This design was run with a modified .lib file in place of the original IHP SG13G2 PDK's. Gate delays, capacitances and power were changed (see the excerpt below), so these are not the results of the original IHP SG13G2. The PDK's .lef, .gds and wire RC files are unchanged.

--- src/rtl/cache_arbiter.sv ---
// Two-client (icache/dcache) line arbiter onto a single physical-memory port.
// Optional macro ARB_RR_EN: round-robin tie-break; default build is fixed dcache priority.
module cache_arbiter (
    input  logic         clk,
    input  logic         rst_n,

    input  logic         i_pmem_read,
    input  logic         i_pmem_write,
    input  logic [31:0]  i_pmem_address,
    input  logic [255:0] i_pmem_wdata,
    output logic [255:0] i_pmem_rdata,
    output logic         i_pmem_resp,

    input  logic         d_pmem_read,
    input  logic         d_pmem_write,
    input  logic [31:0]  d_pmem_address,
    input  logic [255:0] d_pmem_wdata,
    output logic [255:0] d_pmem_rdata,
    output logic         d_pmem_resp,

    output logic         pmem_read,
    output logic         pmem_write,
    output logic [31:0]  pmem_address,
    output logic [255:0] pmem_wdata,
    input  logic [255:0] pmem_rdata,
    input  logic         pmem_resp
);

    typedef enum logic [1:0] {
        IDLE    = 2'd0,
        SERVE_I = 2'd1,
        SERVE_D = 2'd2
    } state_t;

    state_t       state;
    state_t       state_nxt;
    logic         i_pend;
    logic         d_pend;
    logic         grant_i;
    logic         grant_d;
    logic         op_read_q;
    logic         op_write_q;
    logic [31:0]  addr_q;
    logic [255:0] wdata_q;

`ifdef ARB_RR_EN
    // Set when dcache received the most recent grant; reset value means icache.
    logic last_d_q;
`endif

    assign i_pend = i_pmem_read | i_pmem_write;
    assign d_pend = d_pmem_read | d_pmem_write;

    always_ff @(posedge clk or negedge rst_n) begin
        if (!rst_n) begin
            state <= IDLE;
        end else begin
            state <= state_nxt;
        end
    end

    always_comb begin
        state_nxt = state;
        grant_i   = 1'b0;
        grant_d   = 1'b0;
        unique case (state)
            IDLE: begin
                if (i_pend && d_pend) begin
`ifdef ARB_RR_EN
                    grant_i = last_d_q;
                    grant_d = ~last_d_q;
`else
                    grant_d = 1'b1;
`endif
                end else begin
                    grant_i = i_pend;
                    grant_d = d_pend;
                end
                if (grant_i) begin
                    state_nxt = SERVE_I;
                end else if (grant_d) begin
                    state_nxt = SERVE_D;
                end
            end
            SERVE_I, SERVE_D: begin
                if (pmem_resp) begin
                    state_nxt = IDLE;
                end
            end
            default: state_nxt = IDLE;
        endcase
    end

    // Command is captured on the grant edge; write wins over a simultaneous read.
    always_ff @(posedge clk or negedge rst_n) begin
        if (!rst_n) begin
            op_read_q  <= 1'b0;
            op_write_q <= 1'b0;
            addr_q     <= '0;
            wdata_q    <= '0;
        end else if (grant_i) begin
            op_read_q  <= i_pmem_read & ~i_pmem_write;
            op_write_q <= i_pmem_write;
            addr_q     <= i_pmem_address;
            wdata_q    <= i_pmem_wdata;
        end else if (grant_d) begin
            op_read_q  <= d_pmem_read & ~d_pmem_write;
            op_write_q <= d_pmem_write;
            addr_q     <= d_pmem_address;
            wdata_q    <= d_pmem_wdata;
        end
    end

`ifdef ARB_RR_EN
    always_ff @(posedge clk or negedge rst_n) begin
        if (!rst_n) begin
            last_d_q <= 1'b0;
        end else if (grant_i) begin
            last_d_q <= 1'b0;
        end else if (grant_d) begin
            last_d_q <= 1'b1;
        end
    end
`endif

    assign pmem_read    = (state != IDLE) & op_read_q;
    assign pmem_write   = (state != IDLE) & op_write_q;
    assign pmem_address = addr_q;
    assign pmem_wdata   = wdata_q;

    assign i_pmem_resp  = (state == SERVE_I) & pmem_resp;
    assign d_pmem_resp  = (state == SERVE_D) & pmem_resp;
    assign i_pmem_rdata = pmem_rdata;
    assign d_pmem_rdata = pmem_rdata;

endmodule

--- config.mk ---
export PLATFORM = ihp-sg13g2
export DESIGN_NAME = cache_arbiter
export DESIGN_NICKNAME = d
export VERILOG_FILES = /design/src/rtl/cache_arbiter.sv
export SDC_FILE = /design/constraint.sdc
export NUM_CORES = 1
export LEC_CHECK = 0
export BUFFER_PORTS_ARGS = -buffer_cell sg13g2_buf_2
export CORE_AREA = 25 25 534 537
export CTS_CLUSTER_DIAMETER = 200
export DETAILED_ROUTE_END_ITERATION = 12
export DIE_AREA = 0 0 559 562
export LIB_FILES = /design/modified/sg13g2_stdcell_typ_1p20V_25C.lib
export REMOVE_ABC_BUFFERS = 1
export SYNTH_ARGS = -nofsm -noshare
export SYNTH_HDL_FRONTEND = slang
export SYNTH_SLANG_ARGS = --single-unit
--- constraint.sdc ---
create_clock -name clk -period 0.9 [get_ports clk]
set_input_delay 0.135 -clock clk [delete_from_list [all_inputs] [get_ports clk]]
set_output_delay 0.135 -clock clk [all_outputs]
set_load 0.02 [all_outputs]
--- ihp-sg13g2_excerpts/config.mk ---
# Some lines of ihp-sg13g2/config.mk
# The design's config.mk overrides what is set with ?=.
export DONT_USE_CELLS += \
sg13g2_lgcp_1 \
sg13g2_sighold \
sg13g2_slgcp_1 \
sg13g2_dfrbp_2
export IO_PLACER_V ?= Metal2
export IO_PLACER_H ?= Metal3
export CORE_MARGIN ?= 17.5
export PLACE_DENSITY ?= 0.65
export MIN_ROUTING_LAYER    ?= Metal2
export MAX_ROUTING_LAYER    ?= Metal5
--- ihp-sg13g2_excerpts/tech.lef ---
# Some lines of ihp-sg13g2/lef/sg13g2_tech.lef
LAYER Metal1
  TYPE ROUTING ;
  DIRECTION HORIZONTAL ;
  PITCH 0.42 ;
  WIDTH 0.16 ;
END Metal1
LAYER Metal2
  TYPE ROUTING ;
  DIRECTION VERTICAL ;
  PITCH 0.48 ;
  WIDTH 0.20 ;
END Metal2
LAYER Metal3
  TYPE ROUTING ;
  DIRECTION HORIZONTAL ;
  PITCH 0.42 ;
  WIDTH 0.20 ;
END Metal3
LAYER Metal4
  TYPE ROUTING ;
  DIRECTION VERTICAL ;
  PITCH 0.48 ;
  WIDTH 0.20 ;
END Metal4
LAYER Metal5
  TYPE ROUTING ;
  DIRECTION HORIZONTAL ;
  PITCH 0.42 ;
  WIDTH 0.20 ;
END Metal5
# Some lines of ihp-sg13g2/lef/sg13g2_stdcell.lef
SITE CoreSite
  CLASS CORE ;
  SIZE 0.48 BY 3.78 ;
END CoreSite
--- ihp-sg13g2_excerpts/setRC.tcl ---
# Some lines of ihp-sg13g2/setRC.tcl
# Resistance in kohm and capacitance in pF, per um of wire. Final timing uses extracted values instead.
set_layer_rc -layer Metal2 -resistance 2.53519E-03 -capacitance 1.69121E-04
set_layer_rc -layer Metal3 -resistance 1.54329E-03 -capacitance 1.82832E-04
set_layer_rc -layer Metal4 -resistance 6.31424E-04 -capacitance 1.66454E-04
set_layer_rc -layer Metal5 -resistance 6.84051E-04 -capacitance 8.57431E-05
set_wire_rc -signal -resistance 2.07259E-03 -capacitance 1.73072E-04
set_wire_rc -clock -resistance 2.48603E-03 -capacitance 1.44812E-04
--- ihp-sg13g2_excerpts/modified/cells.lib ---
/* modified .lib: these are not the original PDK's values */
/* An excerpt, not the whole library; the values are the modified ones that the flow read. It holds,
   for a selection of cell families, the type with the most total area after synthesis of run 1.
   Some cells of the worst setup path after layout of run 1 are included. Delay tables are given for
   some arcs of that path, cut to the rows and columns near its slews and loads. Further tables are
   examples, with their first few index points only. Other cells, attributes and tables are omitted.
   */
/* /design/modified/sg13g2_stdcell_typ_1p20V_25C.lib (modified) */
library (sg13g2_stdcell_typ_1p20V_25C) {
  delay_model : table_lookup;
  capacitive_load_unit (1,pf);
  leakage_power_unit : "1pW";
  time_unit : "1ns";
  voltage_unit : "1V";
  input_threshold_pct_fall : 50;
  input_threshold_pct_rise : 50;
  nom_voltage : 1.2;
  output_threshold_pct_fall : 50;
  output_threshold_pct_rise : 50;
  slew_lower_threshold_pct_fall : 20;
  slew_lower_threshold_pct_rise : 20;
  slew_upper_threshold_pct_fall : 80;
  slew_upper_threshold_pct_rise : 80;
  power_lut_template (POWER_7x7ds1) {
    variable_1 : input_transition_time;
    variable_2 : total_output_net_capacitance;
  }
  lu_table_template (TIMING_DELAY_7x7ds1) {
    variable_1 : input_net_transition;
    variable_2 : total_output_net_capacitance;
  }
  power_lut_template (passive_POWER_7x1ds1) {
    variable_1 : input_transition_time;
  }
  cell (sg13g2_a21oi_1) {
    area : 9.072;
    cell_leakage_power : 178.584;
    pin (Y) {
      direction : "output";
      function : "!((A1*A2)+B1)";
      max_capacitance : 0.3;
      timing () {
        related_pin : "A1";
        timing_sense : negative_unate;
        timing_type : combinational;
        cell_rise (TIMING_DELAY_7x7ds1) {
          index_1 ("0.0186, 0.0966");
          index_2 ("0.001, 0.0234");
          values ( \
            "0.0333062, 0.126879", \
            "0.0515799, 0.149925" \
          );
        }
      }
    }
    pin (A1) {
      direction : "input";
      capacitance : 0.00253169;
    }
    pin (A2) {
      direction : "input";
      capacitance : 0.00256157;
    }
    pin (B1) {
      direction : "input";
      capacitance : 0.00241776;
    }
  }
  cell (sg13g2_and2_1) {
    area : 9.072;
    cell_leakage_power : 251.826;
    pin (X) {
      direction : "output";
      function : "(A*B)";
      max_capacitance : 0.3;
      timing () {
        related_pin : "A";
        timing_sense : positive_unate;
        timing_type : combinational;
        cell_rise (TIMING_DELAY_7x7ds1) {
          index_1 ("0.0186, 0.0966");
          index_2 ("0.001, 0.0234");
          values ( \
            "0.0669605, 0.136433", \
            "0.0994721, 0.169927" \
          );
        }
      }
    }
    pin (A) {
      direction : "input";
      capacitance : 0.00266969;
    }
    pin (B) {
      direction : "input";
      capacitance : 0.00266293;
    }
  }
  cell (sg13g2_buf_1) {
    area : 7.2576;
    cell_leakage_power : 135.69;
    pin (X) {
      direction : "output";
      function : "A";
      max_capacitance : 0.3;
      timing () {
        related_pin : "A";
        timing_sense : positive_unate;
        timing_type : combinational;
        cell_fall (TIMING_DELAY_7x7ds1) {
          index_1 ("0.0186, 0.0966");
          index_2 ("0.001, 0.0234");
          values ( \
            "0.0600761, 0.122996", \
            "0.0974487, 0.162035" \
          );
        }
      }
      internal_power () {
        related_pin : "A";
        rise_power (POWER_7x7ds1) {
          index_1 ("0.0186, 0.0966, 0.174");
          index_2 ("0.001, 0.0234");
          values ( \
            "0.00308579, 0.00330719", \
            "0.00293925, 0.00312072", \
            "0.00295976, 0.00309289" \
          );
        }
      }
    }
    pin (A) {
      direction : "input";
      capacitance : 0.00251236;
    }
  }
  cell (sg13g2_buf_16) {
    area : 45.36;
    pin (X) {
      direction : "output";
      function : "A";
      max_capacitance : 4.8;
      timing () {
        related_pin : "A";
        timing_sense : positive_unate;
        timing_type : combinational;
        cell_rise (TIMING_DELAY_7x7ds1) {
          index_1 ("0.0186, 0.0966");
          index_2 ("0.001, 0.3744, 0.624");
          values ( \
            "0.0638053, 0.148134, 0.198363", \
            "0.106715, 0.192405, 0.242528" \
          );
        }
      }
    }
    pin (A) {
      direction : "input";
      capacitance : 0.0189254;
    }
  }
  cell (sg13g2_dfrbpq_1) {
    area : 48.9888;
    cell_leakage_power : 643.25;
    pin (Q) {
      direction : "output";
      function : "IQ";
      max_capacitance : 0.3;
    }
    pin (CLK) {
      direction : "input";
      capacitance : 0.00235423;
      internal_power () {
        rise_power (passive_POWER_7x1ds1) {
          index_1 ("0.0186, 0.0966, 0.174");
          values ( \
            "0.00530246, 0.00511704, 0.00512971" \
          );
        }
      }
    }
    pin (D) {
      direction : "input";
      capacitance : 0.00120668;
    }
    pin (RESET_B) {
      direction : "input";
      capacitance : 0.00432366;
    }
    ff (IQ,IQN) {
      clear : "RESET_B'";
      clocked_on : "CLK";
      next_state : "D";
    }
  }
  cell (sg13g2_dfrbpq_2) {
    area : 50.8032;
    pin (Q) {
      direction : "output";
      function : "IQ";
      max_capacitance : 0.6;
      timing () {
        related_pin : "CLK";
        timing_sense : non_unate;
        timing_type : rising_edge;
        cell_fall (TIMING_DELAY_7x7ds1) {
          index_1 ("0.0186, 0.0966, 0.174");
          index_2 ("0.001, 0.0468");
          values ( \
            "0.123429, 0.169585", \
            "0.151236, 0.197339", \
            "0.169969, 0.216068" \
          );
        }
      }
    }
    pin (CLK) {
      direction : "input";
      capacitance : 0.0023622;
    }
    pin (D) {
      direction : "input";
      capacitance : 0.00120979;
    }
    pin (RESET_B) {
      direction : "input";
      capacitance : 0.00436111;
    }
    ff (IQ,IQN) {
      clear : "RESET_B'";
      clocked_on : "CLK";
      next_state : "D";
    }
  }
  cell (sg13g2_inv_1) {
    area : 5.4432;
    cell_leakage_power : 92.6147;
    pin (Y) {
      direction : "output";
      function : "!(A)";
      max_capacitance : 0.3;
      timing () {
        related_pin : "A";
        timing_sense : negative_unate;
        timing_type : combinational;
        cell_rise (TIMING_DELAY_7x7ds1) {
          index_1 ("0.0186, 0.0966");
          index_2 ("0.001, 0.0234, 0.039");
          values ( \
            "0.0183026, 0.0755582, 0.114042", \
            "0.0354517, 0.113367, 0.153384" \
          );
        }
      }
    }
    pin (A) {
      direction : "input";
      capacitance : 0.00240866;
    }
  }
  cell (sg13g2_nand3_1) {
    area : 9.072;
    cell_leakage_power : 91.544;
    pin (Y) {
      direction : "output";
      function : "!(A*B*C)";
      max_capacitance : 0.3;
      timing () {
        related_pin : "A";
        timing_sense : negative_unate;
        timing_type : combinational;
        cell_fall (TIMING_DELAY_7x7ds1) {
          index_1 ("0.0186, 0.0966");
          index_2 ("0.001, 0.0234");
          values ( \
            "0.0382188, 0.156811", \
            "0.0603959, 0.18886" \
          );
        }
      }
      internal_power () {
        related_pin : "C";
        rise_power (POWER_7x7ds1) {
          index_1 ("0.0186, 0.0966, 0.174");
          index_2 ("0.001, 0.0234, 0.039");
          values ( \
            "0.00179284, 0.00180193, 0.00177173", \
            "0.001631, 0.0017206, 0.00171618", \
            "0.00167665, 0.0016776, 0.00170183" \
          );
        }
      }
    }
    pin (A) {
      direction : "input";
      capacitance : 0.00285097;
    }
    pin (B) {
      direction : "input";
      capacitance : 0.0029794;
    }
    pin (C) {
      direction : "input";
      capacitance : 0.00294938;
    }
  }
  cell (sg13g2_nor2_2) {
    area : 10.8864;
    pin (Y) {
      direction : "output";
      function : "!(A+B)";
      max_capacitance : 0.3;
      timing () {
        related_pin : "B";
        timing_sense : negative_unate;
        timing_type : combinational;
        cell_rise (TIMING_DELAY_7x7ds1) {
          index_1 ("0.0186, 0.0966");
          index_2 ("0.0234, 0.039, 0.0648");
          values ( \
            "0.0725016, 0.105832, 0.160426", \
            "0.0972667, 0.131345, 0.186322" \
          );
        }
      }
    }
    pin (A) {
      direction : "input";
      capacitance : 0.00522299;
    }
    pin (B) {
      direction : "input";
      capacitance : 0.00504389;
    }
  }
  cell (sg13g2_nor4_2) {
    area : 21.7728;
    cell_leakage_power : 193.549;
    pin (Y) {
      direction : "output";
      function : "!(A+B+C+D)";
      max_capacitance : 0.6;
    }
    pin (A) {
      direction : "input";
      capacitance : 0.00518299;
    }
    pin (B) {
      direction : "input";
      capacitance : 0.00514544;
    }
    pin (C) {
      direction : "input";
      capacitance : 0.00510485;
    }
    pin (D) {
      direction : "input";
      capacitance : 0.00498057;
    }
  }
  cell (sg13g2_o21ai_1) {
    area : 9.072;
    cell_leakage_power : 230.485;
    pin (Y) {
      direction : "output";
      function : "!((A1+A2)*B1)";
      max_capacitance : 0.3;
      timing () {
        related_pin : "A1";
        timing_sense : negative_unate;
        timing_type : combinational;
        cell_rise (TIMING_DELAY_7x7ds1) {
          index_1 ("0.0186, 0.0966");
          index_2 ("0.001, 0.0234");
          values ( \
            "0.0554784, 0.18561", \
            "0.0791391, 0.212507" \
          );
        }
      }
    }
    pin (A1) {
      direction : "input";
      capacitance : 0.00289953;
    }
    pin (A2) {
      direction : "input";
      capacitance : 0.00287292;
    }
    pin (B1) {
      direction : "input";
      capacitance : 0.00276028;
    }
  }
  cell (sg13g2_or2_1) {
    area : 9.072;
    cell_leakage_power : 144.768;
    pin (X) {
      direction : "output";
      function : "(A+B)";
      max_capacitance : 0.3;
      timing () {
        related_pin : "A";
        timing_sense : positive_unate;
        timing_type : combinational;
        cell_rise (TIMING_DELAY_7x7ds1) {
          index_1 ("0.0186, 0.0966");
          index_2 ("0.001, 0.0234, 0.039");
          values ( \
            "0.0377657, 0.0819685, 0.111069", \
            "0.0626654, 0.107219, 0.136354" \
          );
        }
      }
    }
    pin (A) {
      direction : "input";
      capacitance : 0.00229594;
    }
    pin (B) {
      direction : "input";
      capacitance : 0.00213632;
    }
  }
}
The following results are with the modified .lib, not the original.
# Word-level counts from Yosys, hierarchy flattened
# Index checks and enable logic that the tools add are counted.
[totals]
register_bits = 292
output_inout_bits = 804
inputBits = 839
[classes]
n_eq_ne = 4
n_reduce_logical = 6
n_mux = 18
bitwise = 10
[ops]
columns = ["op", "count"]
rows = [
  ["two-way mux 256 bit", 2],
  ["two-way mux 32 bit", 2],
  ["two-way mux 1 bit", 10],
  ["bitwise AND 1 bit", 6],
  ["two-way mux 2 bit", 3],
  ["case mux 2 bit (2 select lines)", 1],
  ["nonzero test 2 bit", 2],
  ["inequality test 3 bit, second input constant", 1],
  ["== test 2 x 1 -> 1 bit, second input constant", 1],
  ["== test 2 bit, second input constant", 1],
  ["zero test 2 bit", 1],
  ["inequality test 2 bit, second input constant", 1],
  ["NOT 1 bit", 2],
  ["bitwise OR 1 bit", 2],
  ["AND reduction 2 bit", 1],
  ["OR reduction 2 bit", 1],
  ["logical AND 1 bit", 1],
]

# Logic depth before layout (Yosys ltp)
# Gate-level depths: netlist of run 1.
[logic_depth]
word_depth = 7
ltp_mapped = 7
ltp_nobuf = 3

# Least setup slack after synthesis of run 1
# No wires, ideal clock.
[synth_path]
path_kind = "register -> output"
from = "reg state[0]"
to = "out pmem_write"
path_stages_with_launch = 7
required_time_ps = 765
slack_ps = 26
arrival_time_ps = 739
path_cell_list = "dfrbpq_1 -> or2_1 -> buf_2 -> buf_8 -> buf_16 -> buf_4 -> and2_1"
[synth_via]
elab_chain_cells = 2
[synth_lines]
columns = ["item", "line", "source"]
rows = [
  ["from (decl)", "35", "state_t state;"],
  ["from (signal assigned)", "58", "state <= state_nxt;"],
  ["nonzero test 2 bit", "127", "assign pmem_write = (state != IDLE) & op_write_q;"],
  ["bitwise AND 1 bit", "127", ""],
  ["to (decl)", "22", "output logic pmem_write,"],
]
# Every way passes these cells.

# Worst setup path after layout of run 1
[layout_path]
from = "reg state[1]"
to = "reg wdata_q[24], in the netlist pmem_wdata[24]"
[layout_via]
elab_chain_cells = 3
word_cells_on_any_way = 5
cone_classes = "3 x mux; 2 x reduce/logical"
[layout_lines]
columns = ["item", "line", "source"]
rows = [
  ["zero test 2 bit *", "66", "unique case (state)"],
  ["two-way mux 1 bit", "66", ""],
  ["two-way mux 256 bit / nonzero test 2 bit (equally long branches)", "-", ""],
  ["to (signal assigned)", "105", "wdata_q <= i_pmem_wdata;"],
  ["to (signal assigned)", "110", "wdata_q <= d_pmem_wdata;"],
  ["to (decl)", "44", "logic [255:0] wdata_q;"],
]
# Mark *: on every way between the ends. The rest lies on a longest branch, timed or not.
# A chain may end at the register's enable or synchronous reset.

# Cells and area after synthesis of run 1, for the excerpt's cell types
[synth_cells_by_type]
columns = ["cell", "count", "total_area_um2"]
rows = [
  ["dfrbpq_1", 292, 14304.7],
  ["nand3_1", 864, 7838.2],
  ["buf_1", 551, 3998.9],
  ["o21ai_1", 291, 2640.0],
  ["buf_16", 3, 136.1],
  ["nor4_2", 2, 43.5],
  ["or2_1", 3, 27.2],
  ["a21oi_1", 2, 18.1],
  ["inv_1", 3, 16.3],
  ["nor2_2", 1, 10.9],
  ["and2_1", 1, 9.1],
  ["types not in the excerpt (7)", 160, 1997.7],
  ["all cells", 2173, 31040.8],
]

# Worst setup path after layout of run 1, arc by arc
# With extracted wires. A load is pins plus wire; the timer also models wire resistance, so a delay can differ from the table's value at that load.
[layout_launch]
path_kind = "register -> register"
launch_clk_at_ns = 0.3735
[layout_path_arcs]
columns = ["cell", "arc", "edge_in_out", "input_wire_delay_ns", "in_slew_ns", "fanout", "output_load_pF", "cell_delay_ns", "out_arrival_ns"]
rows = [
  ["dfrbpq_2", "CLK -> Q", "rise -> fall", 0.0000, 0.0274, 4, 0.0319, 0.1574, 0.5309],
  ["buf_1", "A -> X", "fall -> fall", 0.0004, 0.0455, 1, 0.0058, 0.0865, 0.6178],
  ["nor2_2", "B -> Y", "fall -> rise", 0.0000, 0.0319, 3, 0.0370, 0.1056, 0.7234],
  ["buf_8", "A -> X", "rise -> rise", 0.0005, 0.1210, 3, 0.0643, 0.1428, 0.8667],
  ["buf_16", "A -> X", "rise -> rise", 0.0043, 0.0545, 7, 0.1182, 0.1063, 0.9773],
  ["buf_16", "A -> X", "rise -> rise", 0.0102, 0.0526, 6, 0.1191, 0.1073, 1.0948],
  ["buf_16", "A -> X", "rise -> rise", 0.0039, 0.0496, 2, 0.0319, 0.0877, 1.1865],
  ["buf_16", "A -> X", "rise -> rise", 0.0009, 0.0263, 8, 0.0416, 0.0771, 1.2645],
  ["nand3_1", "A -> Y", "rise -> fall", 0.0007, 0.0275, 1, 0.0153, 0.1170, 1.3821],
  ["nand3_1", "A -> Y", "fall -> rise", 0.0004, 0.1292, 1, 0.0182, 0.1086, 1.4911],
]
[layout_path_end]
arrival_time_ns = 1.4918
required_time_ns = 1.1793
slack_ns = -0.3125

The following results are with the modified .lib, not the original.
==> results.yml, run 1 <==
global_routing:
  use_metal4_pct: 3.86
  grt_max_degree: 9
  overflow: 0
  use_metal2_pct: 22.2
  grt_antenna_before_repair: 42
  grt_pass1_vias: 23900
  grt_pass1_wl_um: 410000
  grtUsageTotal_pct: 13.9
  top_usage_layer: "Metal3"
  globalRoutemetal3Util_pct: 23.0
layout:
  drive_above_1_share_pct: 42.8
  multi_input_area_um2: 10700
  syn_to_final_growth_pct: 92.0
  ff_latch_area_um2: 14700
  final.fill_count: 17200
  fin_cells: 3485
  fin_nets: 4317
cts:
  clock_path_buffers: 3
  cts.sinks: 292
  clock_latency_ns: 0.37
  h-tree-depth: 3
  root_buffer: "buf_16"
  clk_pin_slew_ns: 0.03
  numCtsBuffers: 47
  cts_tree: "built"
logic_synthesis:
  yosysSeqAreaShare_pct: 46.1
  netlist-cell-type-count: 18
  synth_top_cell_by_area: "dfrbpq_1"
  yosys-top-cells-count: "nand3_1 (864), buf_1 (551), dfrbpq_1 (292)"
  yosysTopAreaCellShare_pct: 46.1
  syn_inst: 2173
  synth_area_per_cell_um2: 14.3
  synth.most_common_cell: "nand3_1"
  ys.flop_type: "dfrbpq_1"
  synth_warnings: 1
  synth_seq_cells: 292
  synth_area_leaders: "dfrbpq_1 (46%), nand3_1 (25%), buf_1 (13%)"
  syn-cell-area_um2: 31000
timing:
  max_freq_mhz: 825
  fin_tns_setup_ns: -49.78
  rsz0062_at_grt: "yes"
  drv_fanout: 0
  max_slew_margin_pct: 88.1
  worstMarginPinSlew_ns: 0.299
  maxSlewViolCount: 0
  clock_skew_ns: 0.0231
  setup_viol: 295
  hold_viol: 0
  finalCritPeriodShare_pct: 135
  final.setup.worst_slack_ns: -0.312
  period_needed_ns: 1.21
critical_path:
  max_stage_delay_ns: 0.16
  endpoint_kind: "flop"
  cp.buffers_inverters: 6
  path_max_fanout: 8
  required_ns: 1.18
  cpMostUsedCell: "buf_16"
  crit_type: "reg -> reg"
  slowest_stage: "dfrbpq_2"
  reg2regPathDepth: 9
  worstPathArrival_ns: 1.49
  startpoint_type: "flop"
  path_cells: "buf_1, nor2_2, buf_8, buf_16, buf_16, buf_16, buf_16, nand3_1, nand3_1"
  cp.depth: 9
  crit_family: "buffers and inverters"
power:
  leakage_nw: 14400
  p_total_mw: 46.4
  ir_drop_v: 0.0209
  p_per_area_nw_per_um2: 778
status:
  violations: "setup timing"
  status: "finished with violations"
routing:
  totalWireLength_um: 364000
  drtIter0Drc: 3043
  drc: 0
  via_count: 26100
  final_antenna_net_count: 0
  route.metal3.wl_um: 162000
  vias_per_cell: 7.50
  metal4_length_um: 35600
  firstDrtPassIters: 5
  wire_per_inst_um: 104
  drt-metal2-wl_um: 123000
placed_design:
  io_buffers: 874
  dp.cells: 2797
  place_ws_ns: -0.493
  globalplace.congestion: 0.726
  dp_hpwl_um: 297000
die:
  ios: 1643
  row_count: 135
  die_y_um: 562
  die_w_um: 559
  num_tap_cells: 0
  fp.dieArea_um2: 314000
  initial_core_util_pct: 12.0
  core-area_um2: 259000
min_path:
  min_path_type: "in -> reg"
  worstHoldPathCells: 4
flow_run:
  maxCapViolations: 0
[stage by stage]
step / cell area [um2] / hold WS (ns) / util, %
floorplan: 25000 / 0.195 / -
global placement: 39800 / 0.204 / 15.3
detailed placement: 39800 / 0.210 / 15.3
CTS: 53000 / -0.0480 / 20.4
global route: 59600 / 0.0302 / 23.0
finish: 59600 / 0.0858 / 23.0
[power breakdown]
part	internal (mW)	switching, mW
Clock	4.36	4.74
Combinational	8.98	13.3
Sequential	11.7	3.26
Total	25.1	21.3
[layout by cell type, fill, tap and decap left out, types with 3 or more instances in the layout]
| cell type | instances |
|---|---|
| nand3_1 | 864 |
| buf_2 | 703 |
| dlygate4sd3_1 | 578 |
| buf_8 | 384 |
| o21ai_1 | 291 |
| dfrbpq_2 | 191 |
| buf_16 | 174 |
| buf_1 | 146 |
| dfrbpq_1 | 101 |
| buf_4 | 27 |
| antennanp | 4 |
| nor2_2 | 4 |
| inv_1 | 3 |
[tightest hold or removal path, cell delays in order]
cell and delay [ns]:
buf_2 0.08, nand3_1 0.05, buf_4 0.10, nand3_1 0.06
[worst paths after layout]
| kind | end | start | slack (ns) |
|---|---|---|---|
| worst min register to register | op_read_q$_DFFE_PN0P_ | op_read_q$_DFFE_PN0P_ | 0.23 |
| max in group asynchronous | pmem_wdata[182]$_DFFE_PN0P_ | rst_n | 0.38 |
| worst max register to register | pmem_wdata[24]$_DFFE_PN0P_ | state[1]$_DFFE_PN0P_ | -0.31 |
| worst min-delay path | pmem_wdata[103]$_DFFE_PN0P_ | d_pmem_wdata[103] | 0.09 |
| worst max-delay path | pmem_wdata[24]$_DFFE_PN0P_ | state[1]$_DFFE_PN0P_ | -0.31 |
| min in group asynchronous | pmem_wdata[172]$_DFFE_PN0P_ | rst_n | 0.15 |
[final cells by class]
| type | count | area share [%] |
|---|---|---|
| flip-flops and latches | 292 | 24.6 |
| repair buffers | 1961 | 53.6 |
| multi-input cells | 1173 | 17.9 |
| diodes | 4 | 0.0365 |
| clock buffers | 51 | 3.81 |
| clock inverters | 1 | 0.0183 |
| inverters | 3 | 0.0274 |
[per-layer routing]
layer   part of all wire (%)  up-vias
Metal5                    12        -
Metal2                    34    12800
Metal1                     -     9984
Metal4                   9.8      638
Metal3                    44     2684
[state kept, by name, summed over array words and instances (netlist names)]
| name | flops |
|---|---|
| op_read_q | 1 |
| op_write_q | 1 |
| pmem_address | 32 |
| pmem_wdata | 256 |
| state | 2 |
[repair_timing]
action,in CTS,in global routing
resized for setup,116,809
endpoints found under the hold margin,292,5
setup endpoints to repair,449,528
gates cloned,0,0
setup buffers,13,51
pin swaps,195,354
hold buffers,573,5
[cell families after synthesis]
| logic type | count (synthesis) | share of synthesized area, % |
|---|---|---|
| AOI/OAI and AO/OA | 294 | 8.60 |
| and+or+nand+nor | 879 | 25.7 |
| DFF | 292 | 46.1 |
| buffers and inverters | 708 | 19.6 |
(Power assumes the default switching activity.)
==> inputs of run 2 (changes only) <==
CORE_AREA = 25 25 530 533   (was 25 25 534 537)
DIE_AREA = 0 0 555 558   (was 0 0 559 562)
PLACE_DENSITY = 0.43   (was unset)
clock period = 1.4 ns   (was 0.9 ns; I/O delays follow)
The following results are with the modified .lib, not the original.
==> run 2 against run 1 <==
The flow now finishes without violations. Non-clock buffer count fell by 133. Count of clock-buffer cells in the layout fell by 1. Global-route usage fell by 0.53 points. Clock skew fell by 0.013 ns. Routed wire length fell by 9.0%. Core utilization fell by 4.1 points. Sequential share of layout area rose by 5.1 points. Setup slack improved by 0.41 ns. Register-to-register slack improved by 0.41 ns. Design area fell by 19%. First-iteration DRC count fell by 45%.
==> results.yml, run 2 (synthesis results as in run 1) <==
status:
  status: "completed"
critical_path:
  path_cells: "or2_2, buf_8, buf_8, buf_2, buf_2, buf_1, o21ai_1, nand3_1"
  crit_type: "reg -> reg"
  reg2reg_from: "state[0]$_DFFE_PN0P_"
  endpoint_kind: "flop"
  path_max_fanout: 8
  crit_family: "buffers and inverters"
  required_ns: 1.66
  startpoint_type: "flop"
  worstPathArrival_ns: 1.56
  cp.buffers_inverters: 5
  slowest_stage: "buf_1"
  crit_start: "state[0]$_DFFE_PN0P_"
  max_stage_delay_ns: 0.18
die:
  fp.dieArea_um2: 310000
  die_w_um: 555
  num_tap_cells: 0
  ios: 1643
  die_y_um: 558
  row_count: 134
  initial_core_util_pct: 12.1
  core-area_um2: 256000
cts:
  numCtsBuffers: 46
  root_buffer: "buf_16"
  cts_tree: "built"
  h-tree-depth: 3
  cts.sinks: 292
  clock_latency_ns: 0.36
  clk_pin_slew_ns: 0.03
  clock_path_buffers: 3
layout:
  final.fill_count: 18300
  syn_to_final_growth_pct: 55.5
  final_common_cell: "buf_2"
  fin_cells: 3347
  fin_nets: 4183
  drive_above_1_share_pct: 33.1
  diodes: 0
  largest_reg_flops: 256
  mostFrequentLayoutCells: "buf_2 (962), nand3_1 (864), dlygate4sd3_1 (516)"
placed_design:
  dp_hpwl_um: 297000
  globalplace.congestion: 0.725
  io_buffers: 874
  dp.cells: 2778
timing:
  hold_viol: 0
  setup_viol: 0
  clock_skew_ns: 0.0103
  drv_fanout: 0
  whs_ns: 0.0792
  period_needed_ns: 1.30
  max_slew_margin_pct: 85.6
  worstMarginPinSlew_ns: 0.361
  maxSlewViolCount: 0
  finalCritPeriodShare_pct: 93.0
  rsz0062_at_grt: "no"
  max_freq_mhz: 768
min_path:
  min-delay-start: "d_pmem_wdata[42]"
  min_path_type: "in -> reg"
routing:
  firstDrtPassIters: 4
  metal4_length_um: 18000
  drtIter0Drc: 1676
  drt-metal2-wl_um: 113000
  via_count: 22200
  drc: 0
  vias_per_cell: 6.64
  totalWireLength_um: 331000
  wire_per_inst_um: 99.0
  route.metal3.wl_um: 162000
  final_antenna_net_count: 0
power:
  ir_drop_v: 0.00807
  p_per_area_nw_per_um2: 502
  leakage_nw: 14300
global_routing:
  grt_pass1_wl_um: 389000
  grt_antenna_before_repair: 12
  grtUsageTotal_pct: 13.3
  grt_pass1_vias: 23100
  grt_max_degree: 9
  overflow: 0
flow_run:
  maxCapViolations: 0
==> run 2: metrics by stage <==
| stage | utilization, % | TNS [ns] | cell area (um2) | setup slack, ns | power (mW) |
|---|---|---|---|---|---|
| 6_report | 18.9 | 0 | 48300 | 0.0978 | 24.3 |
| 4_1_cts | 18.9 | 0 | 48200 | 0.000401 | 24.5 |
| 5_1_grt | 18.9 | 0 | 48300 | 0.00566 | 25.9 |
| 3_3_place_gp | 14.7 | -0.00424 | 37500 | -0.00424 | 18.1 |
| 2_1_floorplan | - | -945.36 | 25000 | -3.25 | 12.0 |
| 3_5_place_dp | 14.7 | -38.57 | 37600 | -0.444 | 18.1 |
==> run 2: final timing paths <==
kind	cells past startpoint	slack, ns	end
worst max-delay path	8	0.1	pmem_wdata[134]$_DFFE_PN0P_
worst max register to register	8	0.1	pmem_wdata[134]$_DFFE_PN0P_
max in group asynchronous	5	0.36	pmem_wdata[32]$_DFFE_PN0P_
worst min-delay path	3	0.08	pmem_wdata[42]$_DFFE_PN0P_
worst min register to register	2	0.22	op_read_q$_DFFE_PN0P_
min in group asynchronous	2	0.41	pmem_wdata[158]$_DFFE_PN0P_
==> run 2: power breakdown <==
group	switching, mW	internal [mW]
logic	7.24	2.65
registers	1.32	7.34
clock network	2.94	2.75
total	11.5	12.7
==> run 2: layout make-up <==
type | instances | area, um2 | share of cell area, %
timing repair buffer | 1828 | 21000 | 43.6
clock inverter | 1 | 10.9 | 0.0226
clock buffer | 50 | 2230 | 4.62
sequential | 292 | 14300 | 29.6
multi-input combinational | 1173 | 10700 | 22.1
inverter | 3 | 16.3 | 0.0338
==> run 2: layer usage <==
| layer | global-route usage [%] | share of wire (%) |
|---|---|---|
| Metal3 | 23.7 | 49 |
| Metal5 | 5.65 | 11 |
| Metal4 | 2.34 | 5.4 |
| Metal2 | 20.9 | 34 |
==> run 2: worst reg2reg max path, stage by stage, from the launching register on <==
cell,delay [ns]
dfrbpq_1,0.17
or2_2,0.14
buf_8,0.13
buf_8,0.10
buf_2,0.16
buf_2,0.13
buf_1,0.18
o21ai_1,0.12
nand3_1,0.07
==> run 2: timing repair <==
item	4_1_cts	5_1_grt
setup buffers	2	0
resized for setup	3	3
endpoints found under the hold margin	284	1
hold buffers	515	1
endpoints found under the setup margin	106	8
pin swaps	1	0
==> inputs of run 3 (changes only) <==
clock period = 1.6 ns   (was 1.4 ns; I/O delays follow)
The following results are with the modified .lib, not the original.
==> run 3 against run 2 <==
Maximum frequency down 13%. Register-to-register slack about the same. Design area shrank 1.8%. Non-clock buffer count decreased by 46. Total power is 12% lower. Combinational power is 12% lower. Core utilization is 0.34 points lower. Clock power down 11%. Critical path type unchanged.
==> results.yml, run 3 (synthesis results as in run 1) <==
global_routing:
  grtUsageTotal_pct: 13.2
  grt_pass1_vias: 22500
  grt_antenna_before_repair: 3
  grt_max_degree: 9
  overflow: 0
  grt_pass1_wl_um: 382000
cts:
  h-tree-depth: 3
  root_buffer: "buf_16"
  cts.sinks: 292
  numCtsBuffers: 46
  clk_pin_slew_ns: 0.03
  clock_latency_ns: 0.39
  cts_tree: "built"
  clock_path_buffers: 3
die:
  row_count: 134
  num_tap_cells: 0
  initial_core_util_pct: 12.1
  die_w_um: 555
  core-area_um2: 256000
  fp.dieArea_um2: 310000
  ios: 1643
  die_y_um: 558
layout:
  largest_reg_flops: 256
  fin_nets: 4137
  ff_latch_area_um2: 14300
  drive_above_1_share_pct: 32.7
  mostFrequentLayoutCells: "buf_2 (952), nand3_1 (864), dlygate4sd3_1 (490)"
  final_common_cell: "buf_2"
  diodes: 0
  multi_input_area_um2: 10700
  syn_to_final_growth_pct: 52.7
  fin_cells: 3301
  final_area_um2: 47400
  final.fill_count: 18300
critical_path:
  crit_family: "buffers and inverters"
  max_stage_delay_ns: 0.41
  cp.depth: 7
  crit_end: "pmem_wdata[178]$_DFFE_PN0P_"
  cp.buffers_inverters: 4
  slowest_stage: "dlygate4sd3_1"
  path_max_fanout: 8
  endpoint_kind: "flop"
  required_ns: 1.89
  path_cells: "nor4_2, buf_8, buf_4, buf_1, nand3_1, nand3_1, dlygate4sd3_1"
  rrSetupSlack_ns: 0.10
  worstPathArrival_ns: 1.79
  reg2regPathDepth: 7
  timing.rr.end: "pmem_wdata[178]$_DFFE_PN0P_"
  crit_type: "reg -> reg"
  reg2reg_from: "state[0]$_DFFE_PN0P_"
  cpMostUsedCell: "nand3_1"
  startpoint_type: "flop"
  crit_start: "state[0]$_DFFE_PN0P_"
min_path:
  min_path_type: "in -> reg"
timing:
  clock_skew_ns: 0.0207
  period_needed_ns: 1.50
  max_slew_margin_pct: 87.4
  finalCritPeriodShare_pct: 93.6
  rsz0062_at_grt: "no"
  max_freq_mhz: 667
  fin_tns_setup_ns: 0
  setup_viol: 0
  drv_fanout: 0
  maxSlewViolCount: 0
  hold_viol: 0
  whs_ns: 0.0698
  worstMarginPinSlew_ns: 0.316
placed_design:
  globalplace.congestion: 0.720
  io_buffers: 874
  dp_hpwl_um: 295000
  dpl-instance-area_um2: 37100
  dp.cells: 2758
status:
  status: "completed"
routing:
  final_antenna_net_count: 0
  drc: 0
  via_count: 21800
  drtIter0Drc: 1592
  vias_per_cell: 6.61
  firstDrtPassIters: 5
  wire_per_inst_um: 99.7
  totalWireLength_um: 329000
power:
  leakage_nw: 14300
  ir_drop_v: 0.00849
  p_per_area_nw_per_um2: 450
flow_run:
  maxCapViolations: 0
[run 3: final cells by class]
cell class                 instances  area share (%)
timing repair buffer            1782            42.6
clock buffer                      49            4.69
sequential                       292            30.2
multi-input combinational       1173            22.5
clock inverter                     2          0.0306
inverter                           3          0.0345
[run 3: repair_timing]
| action | 4_1_cts | 5_1_grt |
|---|---|---|
| hold buffers | 433 | 57 |
| endpoints found under the setup margin | 1 | 24 |
| setup buffers | 2 | 0 |
| resized for setup | 1 | 14 |
| endpoints found under the hold margin | 246 | 47 |
| pin swaps | 1 | 1 |
[run 3: through the flow]
| stage | total power, mW | utilization, % | setup slack [ns] |
|---|---|---|---|
| after floorplan | 10.5 | - | -3.08 |
| after CTS | 21.4 | 18.2 | 0.0286 |
| after detailed placement | 15.7 | 14.5 | 0.0925 |
| after global placement | 15.7 | 14.5 | 0.122 |
| final | 21.3 | 18.5 | 0.102 |
| after global routing | 22.7 | 18.5 | 0.00694 |
[run 3: worst min-delay path by stage]
stage	start	to	slack, ns	depth (start not counted)
3_3_place_gp	op_write_q$_DFFE_PN0P_	op_write_q$_DFFE_PN0P_	0.22	1
6_report	d_pmem_address[31]	pmem_address[31]$_DFFE_PN0P_	0.07	3
5_1_grt	d_pmem_wdata[143]	pmem_wdata[143]$_DFFE_PN0P_	0.0006	3
4_1_cts	i_pmem_wdata[160]	pmem_wdata[160]$_DFFE_PN0P_	0.00006	3
2_1_floorplan	op_read_q$_DFFE_PN0P_	op_read_q$_DFFE_PN0P_	0.19	2
3_5_place_dp	op_read_q$_DFFE_PN0P_	op_read_q$_DFFE_PN0P_	0.22	2
[run 3: report_power, final]
group / internal, mW / switching [mW]
sequential: 6.42 / 1.15
clock: 2.41 / 2.65
combinational: 2.39 / 6.28
[run 3: per-layer routing]
metal   GRT usage (%)  up-vias  routed length, um
Metal2           20.8    10800             114000
Metal1              -     9603                  -
Metal3           23.5      983             161000
Metal5           5.67        -              38100
Metal4           1.98      409              15800
[run 3: tightest hold or removal path: cells and delay by family]
| kind | cells | cell delay, ns |
|---|---|---|
| buffers and inverters | 1 | 0.08 |
| AND/OR/NAND/NOR | 2 | 0.09 |
